--- src/rtl/adjust_mode_controller_pkg.sv ---
// Shared definitions for the clock adjust-mode controller: mode encoding,
// field indices and the button priority bit positions.
package adjust_mode_controller_pkg;

    typedef enum logic [0:0] {
        MODE_CLOCK  = 1'b0,
        MODE_ADJUST = 1'b1
    } mode_t;

    localparam int FIELD_CLK_HR  = 0;
    localparam int FIELD_CLK_MIN = 1;
    localparam int FIELD_ALM_HR  = 2;
    localparam int FIELD_ALM_MIN = 3;

    // Bit positions in the request vector; a lower index means a higher priority.
    localparam int BTN_C    = 0;
    localparam int BTN_U    = 1;
    localparam int BTN_D    = 2;
    localparam int BTN_L    = 3;
    localparam int BTN_R    = 4;
    localparam int NUM_BTNS = 5;

    localparam int CNT_W = 6;

endpackage

--- src/rtl/adjust_mode_controller_btn_priority_arbiter.sv ---
// Fixed-priority one-hot select over the five button pulses (C > U > D > L > R).
module btn_priority_arbiter
    import adjust_mode_controller_pkg::*;
(
    input  logic [NUM_BTNS-1:0] req,
    output logic [NUM_BTNS-1:0] grant
);

    // Isolating the lowest set bit gives priority to the centre button at bit 0.
    always_comb begin
        grant = req & (~req + NUM_BTNS'(1));
    end

endmodule

--- src/rtl/adjust_mode_controller.sv ---
// CLOCK/ADJUST sequencer: field selection, inc/dec strobes, alarm arming,
// inactivity timeout and blink phase, all driven by single-cycle button pulses.
module adjust_mode_controller
    import adjust_mode_controller_pkg::*;
#(
    parameter int NUM_FIELDS = 4,
    parameter int TIMEOUT_S  = 10
)
(
    input  logic                          clk,
    input  logic                          rst,
    input  logic                          tick_1hz,
    input  logic                          btn_c,
    input  logic                          btn_u,
    input  logic                          btn_d,
    input  logic                          btn_l,
    input  logic                          btn_r,
    output logic                          adjust_mode,
    output logic [$clog2(NUM_FIELDS)-1:0] field_sel,
    output logic [NUM_FIELDS-1:0]         field_onehot,
    output logic                          inc_strobe,
    output logic                          dec_strobe,
    output logic                          alarm_en,
    output logic                          blink
);

    localparam int FIELD_W = $clog2(NUM_FIELDS);

    function automatic logic [FIELD_W-1:0] field_up(input logic [FIELD_W-1:0] f);
        return (f == FIELD_W'(NUM_FIELDS - 1)) ? '0 : f + FIELD_W'(1);
    endfunction

    function automatic logic [FIELD_W-1:0] field_down(input logic [FIELD_W-1:0] f);
        return (f == '0) ? FIELD_W'(NUM_FIELDS - 1) : f - FIELD_W'(1);
    endfunction

    function automatic logic [NUM_FIELDS-1:0] field_decode(input logic [FIELD_W-1:0] f);
        return NUM_FIELDS'(1) << f;
    endfunction

    logic [NUM_BTNS-1:0] btn_req;
    logic [NUM_BTNS-1:0] grant;
    logic                accepted;

    mode_t                mode;
    mode_t                mode_nxt;
    logic [FIELD_W-1:0]   field_nxt;
    logic [NUM_FIELDS-1:0] onehot_nxt;
    logic                 inc_nxt;
    logic                 dec_nxt;
    logic                 alarm_nxt;
    logic                 blink_nxt;
    logic [CNT_W-1:0]     idle_count;
    logic [CNT_W-1:0]     count_nxt;

    always_comb begin
        btn_req        = '0;
        btn_req[BTN_C] = btn_c;
        btn_req[BTN_U] = btn_u;
        btn_req[BTN_D] = btn_d;
        btn_req[BTN_L] = btn_l;
        btn_req[BTN_R] = btn_r;
    end

    btn_priority_arbiter u_arbiter (
        .req   (btn_req),
        .grant (grant)
    );

    assign accepted = |grant;

    always_comb begin
        mode_nxt  = mode;
        field_nxt = field_sel;
        alarm_nxt = alarm_en;
        inc_nxt   = 1'b0;
        dec_nxt   = 1'b0;
        blink_nxt = blink;
        count_nxt = idle_count;

        if (mode == MODE_CLOCK) begin
            blink_nxt = 1'b0;
            count_nxt = '0;
            if (grant[BTN_C]) begin
                mode_nxt  = MODE_ADJUST;
                field_nxt = FIELD_W'(FIELD_CLK_HR);
            end else if (grant[BTN_U]) begin
                alarm_nxt = ~alarm_en;
            end
        end else begin
            if (accepted) begin
                count_nxt = '0;
                if (grant[BTN_C]) begin
                    mode_nxt = MODE_CLOCK;
                end else if (grant[BTN_U]) begin
                    inc_nxt = 1'b1;
                end else if (grant[BTN_D]) begin
                    dec_nxt = 1'b1;
                end else if (grant[BTN_L]) begin
                    field_nxt = field_down(field_sel);
                end else begin
                    field_nxt = field_up(field_sel);
                end
            end else if (tick_1hz) begin
                // The tick that completes the idle period returns to CLOCK on this edge.
                if (idle_count == CNT_W'(TIMEOUT_S - 1)) begin
                    mode_nxt  = MODE_CLOCK;
                    count_nxt = '0;
                end else begin
                    count_nxt = idle_count + CNT_W'(1);
                end
            end

            if (mode_nxt == MODE_CLOCK) begin
                blink_nxt = 1'b0;
            end else if (tick_1hz) begin
                blink_nxt = ~blink;
            end
        end

        onehot_nxt = (mode_nxt == MODE_ADJUST) ? field_decode(field_nxt) : '0;
    end

    // Output register stage
    always_ff @(posedge clk or negedge rst) begin
        if (!rst) begin
            mode         <= MODE_CLOCK;
            field_sel    <= '0;
            field_onehot <= '0;
            inc_strobe   <= 1'b0;
            dec_strobe   <= 1'b0;
            alarm_en     <= 1'b0;
            blink        <= 1'b0;
            idle_count   <= '0;
        end else begin
            mode         <= mode_nxt;
            field_sel    <= field_nxt;
            field_onehot <= onehot_nxt;
            inc_strobe   <= inc_nxt;
            dec_strobe   <= dec_nxt;
            alarm_en     <= alarm_nxt;
            blink        <= blink_nxt;
            idle_count   <= count_nxt;
        end
    end

    assign adjust_mode = (mode == MODE_ADJUST);

endmodule
--- config.mk ---
export PLATFORM = ihp-sg13g2
export DESIGN_NAME = adjust_mode_controller
export DESIGN_NICKNAME = d
export VERILOG_FILES = /design/src/rtl/adjust_mode_controller_pkg.sv /design/src/rtl/adjust_mode_controller_btn_priority_arbiter.sv /design/src/rtl/adjust_mode_controller.sv
export SDC_FILE = /design/constraint.sdc
export NUM_CORES = 1
export LEC_CHECK = 0
export ABC_AREA = 1
export BUFFER_PORTS_ARGS = -buffer_cell sg13g2_buf_2
export CAP_MARGIN = 5
export CORE_AREA = 24 24 87 90
export CTS_CLUSTER_SIZE = 7
export DETAILED_ROUTE_END_ITERATION = 10
export DIE_AREA = 0 0 111 114
export GPL_TIMING_DRIVEN = 0
export PLACE_DENSITY = 0.68
export SYNTH_ARGS = -nofsm -noshare
export SYNTH_HDL_FRONTEND = slang
export SYNTH_SLANG_ARGS = --single-unit
--- constraint.sdc ---
create_clock -name clk -period 1.6 [get_ports clk]
set_input_delay 0.08 -clock clk [delete_from_list [all_inputs] [get_ports clk]]
set_output_delay 0.08 -clock clk [all_outputs]
set_load 0.05 [all_outputs]
==> results.md, run 1 <==
- Outcome: finished, final reports clean
- Layout area overhead: 15.3%
- Tapcell Cnt: 0
- Final-stage net count: 142
- H-Tree Depth: 2
- WL per Instance: a little over 20 um
- Synth Warn #: 1
- WL Metal2: 1540 um
- FF-to-FF setup slack: 0.56 ns
- Post-Syn Nets: ~120
- Root Driver: buf_2
- Worst Setup End Kind: flip-flop
- CTS Hold Bufs: 0
- Crit path required time: 1.67 ns
- Worst Skew: between 0.002 and 0.003 ns
- Input/output buffers: 18
- Largest buffer count on any clock path: 2
- Starting Density: 0.411
- # diodes: 0
- P_sw: 208 uW
- Power per cell area: a little over 500 mW/mm^2
- Area of the multi-input gates: around 650 um^2
- Post-route minimum period: 1.04 ns
- Clock Sinks: 17
- Rows: 16
- Max Cap Viol: 0
- Die width: 111 um
- Pin count of the biggest net entering global routing: 9
- Clk network pwr share: 0.173
- Synthesized area: roughly 0.0016 mm^2
- Final setup fails: 0
- RSZ-0062 raised after global routing: false
- Final WL: 2760 um
- Metal4 wire len: 19 um
- Crit share post-route: 0.647
- Tot GR Track Use: 0.0341
- Register bit total from synthesis: 17
- Detail Placement HPWL: 2290 um
- Max FO, Critical Path: 5
- Share of post-route cells with drive strength above 1: 0.207
- Leak: between 0.1 and 0.15 uW
- Antenna Nets Post-Route: 0
- Clock transition at path regs: 0.05 ns
- Routability Congestion: a little over 0.5
- Register area: 833 um^2
- Final Hold Viols: 0
- Least-Margin Pin Slew: 0.241 ns
- P_int: about 720 uW
- Distinct cells, synth: 17
- Final core occ: 0.474
- Switching Fraction: 0.223
- Total negative slack: 0 ns
- Syn_area_per_cell: 14.6 um^2
- Maximum vdd ir drop: approximately 0.0021 V
- Chip Height: 114 um
- Worst-skew pair later-pin latency: 0.19 ns
- Vias in the first global route: 752
- Fill count: 247
- Initial antenna violation count: 0
- First-pass GRT wire length: 4560 um
- Number of DRC markers in iteration 0: 31
- DRT Pass-1 Iters: 4
- GRT overflow: 0
- Worst slew margin: 0.904
- Max Clock Freq: 966 MHz
- Seq/Total Area, Yosys: 0.533
- Post-CTS sizing: 0
- Max-fanout violation count: 0
- Worst path arrival time: 1.11 ns
- DRC Markers: 0
- Critical setup path kind: reg -> reg
- CTS Buf Count: 5
- Startpoint Class: flip-flop
- CTS tree: built
- Cells after Synth: about 110
- Final hold slack: 0.0370 ns
- Die area: 0.0127 mm^2
- Core Area: approximately 0.0038 mm^2
- Drt via density: approximately 5.3
- Setup bufs post-CTS: 0
- Hold Path Class: in -> reg
- Fin. max-slew vios: 0
- Routed vias: about 700
- Io pins: 19
- Reg power frac: 0.674
- Logic pwr share: 0.154
- Metal3 WL: 1200 um
[power groups by stage]
stage	clock network [uW]	registers, uW	logic, uW
6_report	161	628	143
5_1_grt	184	630	157
4_1_cts	167	628	147
3_5_place_dp	0	637	146
3_3_place_gp	0	637	143
2_1_floorplan	0	691	39.1
[placed cells by master, fill, tap and decap left out]
cell type / n
nor2b_1: 3
a21oi_1: 3
xnor2_1: 2
nor3_2: 1
inv_1: 16
nor3_1: 5
nand2_1: 25
xor2_1: 2
nand3_1: 7
nand2_2: 1
inv_4: 1
dfrbpq_1: 17
buf_2: 23
nand4_1: 2
nor2_1: 19
nand2b_1: 2
nor2_2: 2
o21ai_1: 2
buf_1: 2
[cell families (layout without fill, tap and decap cells)]
group / count (synthesis) / count (layout) / share of synthesized area
and+or+nand+nor: 67 / 67 / 0.348
DFF: 17 / 17 / 0.533
buffers and inverters: 14 / 42 / 0.0523
AOI/OAI and AO/OA: 5 / 5 / 0.0290
xor gates and xnor gates: 4 / 4 / 0.0372
[metal layers]
metal   vias up  share of wire  global-route usage
Metal1      404              -                   -
Metal2      309           0.56              0.0906
Metal3        6           0.43              0.0512
Metal4        0         0.0069                   0
Metal5        -              0                   0
[area by class of cell]
class / instances / share of cell area
flip-flops and latches: 17 / 0.462
multi-input cells: 76 / 0.360
repair buffers: 20 / 0.0987
inverters: 14 / 0.0453
clock buffers: 5 / 0.0252
clock inverters: 3 / 0.00906
[registers in the layout, indices dropped and copies added (netlist names)]
register and flops:
adjust_mode 1, alarm_en 1, blink 1, dec_strobe 1, field_onehot 4, field_sel 2, idle_count 6, inc_strobe 1
[Yosys cell counts]
cell type   n  share of area
nor2b_1     3          0.017
inv_4       1         0.0070
inv_1      13          0.045
o21ai_1     2          0.012
nand2_1    25           0.12
nand4_1     2          0.014
nand2b_1    2          0.012
nor2_1     19          0.088
nor2_2      2          0.014
nand2_2     1         0.0070
nor3_1      5          0.029
xnor2_1     2          0.019
a21oi_1     3          0.017
xor2_1      2          0.019
nor3_2      1          0.010
nand3_1     7          0.041
dfrbpq_1   17           0.53
[worst paths after layout]
kind                                   from             to  cells after the start
worst max-delay path            adjust_mode  idle_count[3]                      6
worst min-delay path                  btn_u     dec_strobe                      2
worst max register to register  adjust_mode  idle_count[3]                      6
worst min register to register     alarm_en       alarm_en                      1
max in group asynchronous               rst     dec_strobe                      2
min in group asynchronous               rst     inc_strobe                      1
[through the flow]
stage	power [uW]	std cells	instance area [um^2]	worst slack, ns
finish	932	135	1800	0.565
floorplan	731	107	1560	0.581
global placement	779	125	1730	0.582
global route	970	135	1800	0.426
detailed placement	783	127	1740	0.572
CTS	942	135	1800	0.547
[worst max-delay path, cell delays in order (launching register included)]
cell and delay (ns):
dfrbpq_1 0.23, inv_4 0.04, nor3_2 0.13, nand3_1 0.26
nor2_2 0.11, a21oi_1 0.08, nor2_1 0.07
No activity file was read; power rests on OpenSTA's default activity.
==> run 2, diff against run 1 <==
--- a/config.mk
+++ b/config.mk
@@ -13,7 +13,7 @@
 export DETAILED_ROUTE_END_ITERATION = 10
 export DIE_AREA = 0 0 111 114
 export GPL_TIMING_DRIVEN = 0
-export PLACE_DENSITY = 0.68
+export PLACE_DENSITY = 0.7
 export SYNTH_ARGS = -nofsm -noshare
 export SYNTH_HDL_FRONTEND = slang
 export SYNTH_SLANG_ARGS = --single-unit
==> constraint.sdc (replaced) <==
create_clock -name clk -period 0.85 [get_ports clk]
set_input_delay 0.0425 -clock clk [delete_from_list [all_inputs] [get_ports clk]]
set_output_delay 0.0425 -clock clk [all_outputs]
set_load 0.05 [all_outputs]
==> run 2 against run 1 <==
- the run now ends with negative setup slack unresolved
- maximum frequency increased by 14%
- clock skew increased by 0.0049 ns
- die area unchanged
- final cell count increased by 13%
- routed wire length increased by 11%
- critical path type unchanged
- largest cell class unchanged
==> results.md, run 2 (synthesized netlist as in run 1, its figures left out) <==
- Share of post-route cells with drive strength above 1: 0.329
- Critical setup path kind: reg -> reg
- Maximum vdd ir drop: 0.0100 V
- CP Cell Sequence: inv_4, nor3_2, nand2_2, nor2_2, nand2_2, nand2_1, nand2_2, nor2_1
- Drt via density: 5.14
- Worst Skew: 0.00763 ns
- Worst path max stage delay: 0.21 ns
- Rows: 16
- Dpl cells: 127
- Final WL: 3060 um
- Final WS setup: -0.0597 ns
- Max FFs per register: 6
- Worst Setup End Kind: flip-flop
- Initial antenna violation count: 0
- Input/output buffers: 18
- Hold Path Class: in -> async
- Tapcell Cnt: 0
- Worst slew margin: 0.906
- Largest buffer count on any clock path: 2
- Worst path arrival time: 0.98 ns
- H-Tree Depth: 2
- Worst-skew pair later-pin latency: 0.19 ns
- DRC Markers: 0
- Number of DRC markers in iteration 0: 50
- Layout area overhead: 29.8%
- WL per Instance: 20.2 um
- Die area: 0.0127 mm^2
- Post-route minimum period: slightly above 0.9 ns
- # diodes: 0
- RSZ-0062 raised after global routing: true
- Outcome: finished, violations left
- Clk network pwr share: 0.172
- Max Clock Freq: 1100 MHz
- Startpoint Class: flip-flop
- Core Area: 0.00380 mm^2
- Pin count of the biggest net entering global routing: 9
- Biggest registers after layout: idle_count: 6 flops, field_onehot: 4 flops, field_sel: 2 flops
- First-pass GRT wire length: between 4000 and 5000 um
- Clock Sinks: 17
- Slowest-stage cell, CP: dfrbpq_2
- Crit path required time: 0.92 ns
- Tot GR Track Use: 0.0353
- Reg power frac: 0.660
- Routed vias: 782
- P_int: 1380 uW
- Leak: 0.117 uW
- Failing checks: negative setup slack
- Routability Congestion: around 0.50
- Starting Density: 0.411
- Final-stage net count: between 150 and 200
- Max-fanout violation count: 0
- Largest Register: idle_count
- Fin. max-slew vios: 0
- GRT overflow: 0
- Crit share post-route: 1.07
- CTS Buf Count: 5
- Final Hold Viols: 0
- Max Cap Viol: 0
- DRT Pass-1 Iters: 4
- Detail Placement HPWL: roughly 2300 um
- Register area: 838 um^2
- Most Frequent Cell on Critical Path: nand2_2
- Clock transition at path regs: 0.06 ns
- P_sw: 410 uW
- Root Driver: buf_2
- Critical path startpoint: adjust_mode
- Layout Cells excl Fill: 152
- Final core occ: 0.533
- R2r startpoint: adjust_mode
- Antenna Nets Post-Route: 0
- Least-Margin Pin Slew: 0.236 ns
- Most common cell after layout, fill and taps aside: buf_2
- Vias in the first global route: 789
- Die width: 111 um
- Tot Pwr: 1790 uW
- Logic pwr share: 0.168
- Io pins: 19
- Switching Fraction: 0.229
- Area of the multi-input gates: 711 um^2
- Final setup fails: 10
- Commonest non-fill, non-tap cells in the layout: buf_2, nor2_1, buf_1
- Max FO, Critical Path: 4
- Power per cell area: 883 mW/mm^2
- Fill count: 235
- Worst slack at placement: -0.145 ns
- Chip Height: around 110 um
- CTS tree: built
-- run 2: changes by cell type in the layout (fill, tap and decap cells not counted), sizes merged --
cell | previous run | this run
buf | 25 | 41
dlygate4sd3 | 0 | 1
-- run 2: final timing paths --
path	to	slack, ns	cells past startpoint
max	field_onehot[2]	-0.06	8
min	field_onehot[3]	0.04	1
max reg2reg	field_onehot[2]	-0.06	8
min reg2reg	alarm_en	0.28	1
max in group asynchronous	dec_strobe	0.24	3
min in group clk	inc_strobe	0.04	3
-- run 2: cell type report --
type                       instances  share of cell area
clock inverter                     3             0.00805
sequential                        17               0.413
inverter                          14              0.0411
clock buffer                       5              0.0224
multi-input combinational         76               0.351
timing repair buffer              37               0.165
-- run 2: per-layer routing --
| layer | GRT usage | up-vias | routed length [um] |
|---|---|---|---|
| Metal1 | - | 435 | - |
| Metal2 | 0.0941 | 337 | 1800 |
| Metal4 | 0 | 0 | 35 |
| Metal3 | 0.0526 | 10 | 1230 |
| Metal5 | 0 | - | 0 |
-- run 2: stage by stage --
stage | setup TNS [ns] | hold slack [ns] | area, um^2
global placement | -0.564 | 0.195 | 1730
floorplan | -0.483 | 0.101 | 1560
CTS | -0.357 | 0.00872 | 1950
global route | -1.21 | 0.0248 | 2030
detailed placement | -0.783 | 0.211 | 1740
finish | -0.423 | 0.0415 | 2030
-- run 2: worst max-delay path, delay by kind of cell (launching register included) --
kind,cells,cell delay [ns]
flip-flops,1,0.21
buffers and inverters,1,0.03
AND/OR/NAND/NOR,7,0.54
-- run 2: power by group through the flow --
stage / combinational [uW] / clock [uW] / sequential (uW)
2_1_floorplan: 73.3 / 0 / 1300
3_3_place_gp: 267 / 0 / 1200
3_5_place_dp: 273 / 0 / 1200
4_1_cts: 295 / 317 / 1180
5_1_grt: 327 / 358 / 1190
6_report: 301 / 308 / 1180
-- run 2: repair_timing --
item	CTS	global route
gates cloned	0	0
setup buffers	11	5
resized for setup	13	8
setup endpoints to repair	11	13
endpoints found under the hold margin	0	1
pin swaps	3	5
hold buffers	0	1
==> run 3, diff against run 2 <==
--- a/config.mk
+++ b/config.mk
@@ -7,13 +7,13 @@
 export LEC_CHECK = 0
 export ABC_AREA = 1
 export BUFFER_PORTS_ARGS = -buffer_cell sg13g2_buf_2
-export CAP_MARGIN = 5
+export CAP_MARGIN = 10
 export CORE_AREA = 24 24 87 90
 export CTS_CLUSTER_SIZE = 7
 export DETAILED_ROUTE_END_ITERATION = 10
 export DIE_AREA = 0 0 111 114
 export GPL_TIMING_DRIVEN = 0
-export PLACE_DENSITY = 0.7
+export PLACE_DENSITY = 0.65
 export SYNTH_ARGS = -nofsm -noshare
 export SYNTH_HDL_FRONTEND = slang
 export SYNTH_SLANG_ARGS = --single-unit
==> run 3 against run 2 <==
- the run still ends with negative setup slack unresolved
- worst setup slack lost 0.0026 ns
- global-route usage grew 0.30 points
- final cell count decreased by 2.6%
- combinational power fell by 4%
- critical path type unchanged
- largest power group unchanged
==> results.md, run 3 (synthesized netlist as in run 1, its figures left out) <==
- WL per Instance: ~21 um
- Die width: around 110 um
- RSZ-0062 raised after global routing: true
- Detail Placement HPWL: 2230 um
- Io pins: 19
- Largest buffer count on any clock path: 2
- Max-fanout violation count: 0
- Crit share post-route: 1.07
- Critical setup path kind: reg -> reg
- Max Clock Freq: 1100 MHz
- Final setup fails: 10
- Final hold slack: 0.0368 ns
- Worst Skew: 0.0114 ns
- Max FO, Critical Path: 4
- Core Area: 0.00380 mm^2
- Outcome: finished, violations left
- DRC Markers: 0
- Worst path arrival time: 0.99 ns
- Largest Register: idle_count
- Initial antenna violation count: 0
- Least-Margin Pin Slew: 0.233 ns
- Metal3 WL: 1330 um
- Root Driver: buf_2
- Hold Path Class: in -> async
- First-pass GRT wire length: 5050 um
- Final core occ: 0.518
- Drt via density: 5.17
- GRT overflow: 0
- Clock Sinks: 17
- Biggest registers after layout: idle_count: 6 flops, field_onehot: 4 flops, field_sel: 2 flops
- Worst slack at placement: -0.158 ns
- Routed vias: approximately 770
- Startpoint Class: flip-flop
- CTS Buf Count: 5
- # diodes: 0
- Failing checks: negative setup slack
- Max Cap Viol: 0
- CTS tree: built
- Die area: 0.0127 mm^2
- Rows: 16
- Pin count of the biggest net entering global routing: 9
- Final Hold Viols: 0
- Starting Density: 0.411
- Post-Place Cell Area: 0.00174 mm^2
- Most common cell after layout, fill and taps aside: buf_2
- Cell area after layout: around 0.0020 mm^2
- Max FFs per register: 6
- Crit path required time: around 0.92 ns
- Vias in the first global route: 820
- Metal4 wire len: roughly 16 um
- Tot GR Track Use: 0.0383
- Number of DRC markers in iteration 0: 47
- CP Cell Sequence: inv_4, nor3_2, buf_1, nand3_1, buf_4, buf_1, buf_8, nor2_2
- Commonest non-fill, non-tap cells in the layout: buf_2, nand2_1, nor2_1
- Tapcell Cnt: 0
- Worst-skew pair later-pin latency: about 0.20 ns
- Final-stage net count: roughly 160
- Share of post-route cells with drive strength above 1: 0.284
- Fill count: 230
- Most Frequent Cell on Critical Path: buf_1
- Leak: around 0.12 uW
- Chip Height: 114 um
- Final WS setup: -0.0623 ns
- Maximum vdd ir drop: 0.00472 V
- Power per cell area: about 900 mW/mm^2
- H-Tree Depth: 2
- WL Metal2: 1710 um
- Input/output buffers: 18
- Clock transition at path regs: 0.05 ns
- DRT Pass-1 Iters: 4
- Slowest-stage cell, CP: dfrbpq_2
- Worst Setup End Kind: flip-flop
- Layout area overhead: 26.0%
- Post-route minimum period: 0.912 ns
- Routability Congestion: between 0.5 and 0.6
- Antenna Nets Post-Route: 0
- Final WL: 3070 um
- Worst path max stage delay: 0.20 ns
- Worst slew margin: 0.907
- Fin. max-slew vios: 0
==> run 3: cell types whose count changed in the layout (fill, tap and decap cells not counted) <==
cell     previous run  this run
nand2_1            14        21
nor2b_2             1         0
nor2_1             17        18
buf_2              23        24
nor2_2              4         3
buf_1              16        11
nand2_2            12         5
nor2b_1             2         3
==> run 3: timing repair <==
item / CTS / global route
endpoints found under the hold margin: 1 / 0
pin swaps: 4 / 1
gates resized for setup: 8 / 4
hold buffers: 1 / 0
setup buffers: 10 / 2
setup endpoints to repair: 11 / 12
==> run 3: per-stage QoR <==
| step | setup TNS, ns | std cells | power (uW) |
|---|---|---|---|
| global route | -1.50 | 148 | 1880 |
| finish | -0.444 | 148 | 1790 |
| global placement | -0.585 | 125 | 1470 |
| CTS | -0.361 | 146 | 1800 |
| floorplan | -0.483 | 107 | 1380 |
| detailed placement | -0.821 | 127 | 1470 |
==> run 3: worst max-delay path, delay by kind of cell, from the launching register on <==
kind / cells / cell delay, ns
buffers and inverters: 5 / 0.40
DFF: 1 / 0.20
and+or+nand+nor: 3 / 0.21
==> run 3: power by group <==
| part | total, uW | internal (uW) | switching (uW) |
|---|---|---|---|
| clock | 318 | 127 | 191 |
| combinational | 290 | 89.8 | 200 |
| sequential | 1180 | 1160 | 23.7 |
| total | 1790 | 1380 | 415 |
==> run 3: cell type report <==
type                            instances  area [um^2]  area share
Sequential cell                        17          838       0.426
Multi-Input combinational cell         76          679       0.345
Timing Repair Buffer                   33          307       0.156
Inverter                               14         83.5      0.0424
Clock buffer                            5         45.4      0.0230
Clock inverter                          3         16.3     0.00829
==> run 3: layer usage <==
layer	up-vias	track usage	part of all wire
Metal3	10	0.0560	0.43
Metal5	-	0	0
Metal4	0	0	0.0052
Metal2	329	0.104	0.56
Metal1	426	-	-
==> run 3: path summary, 6_finish.rpt <==
path                             start         endpoint  slack, ns  cells past startpoint
max                        adjust_mode    idle_count[2]      -0.06                      8
min                                rst       inc_strobe       0.04                      1
max reg2reg                adjust_mode    idle_count[2]      -0.06                      8
min reg2reg                   alarm_en         alarm_en       0.28                      1
max in group asynchronous          rst  field_onehot[3]       0.52                      2
min in group clk                 btn_u       inc_strobe       0.05                      3
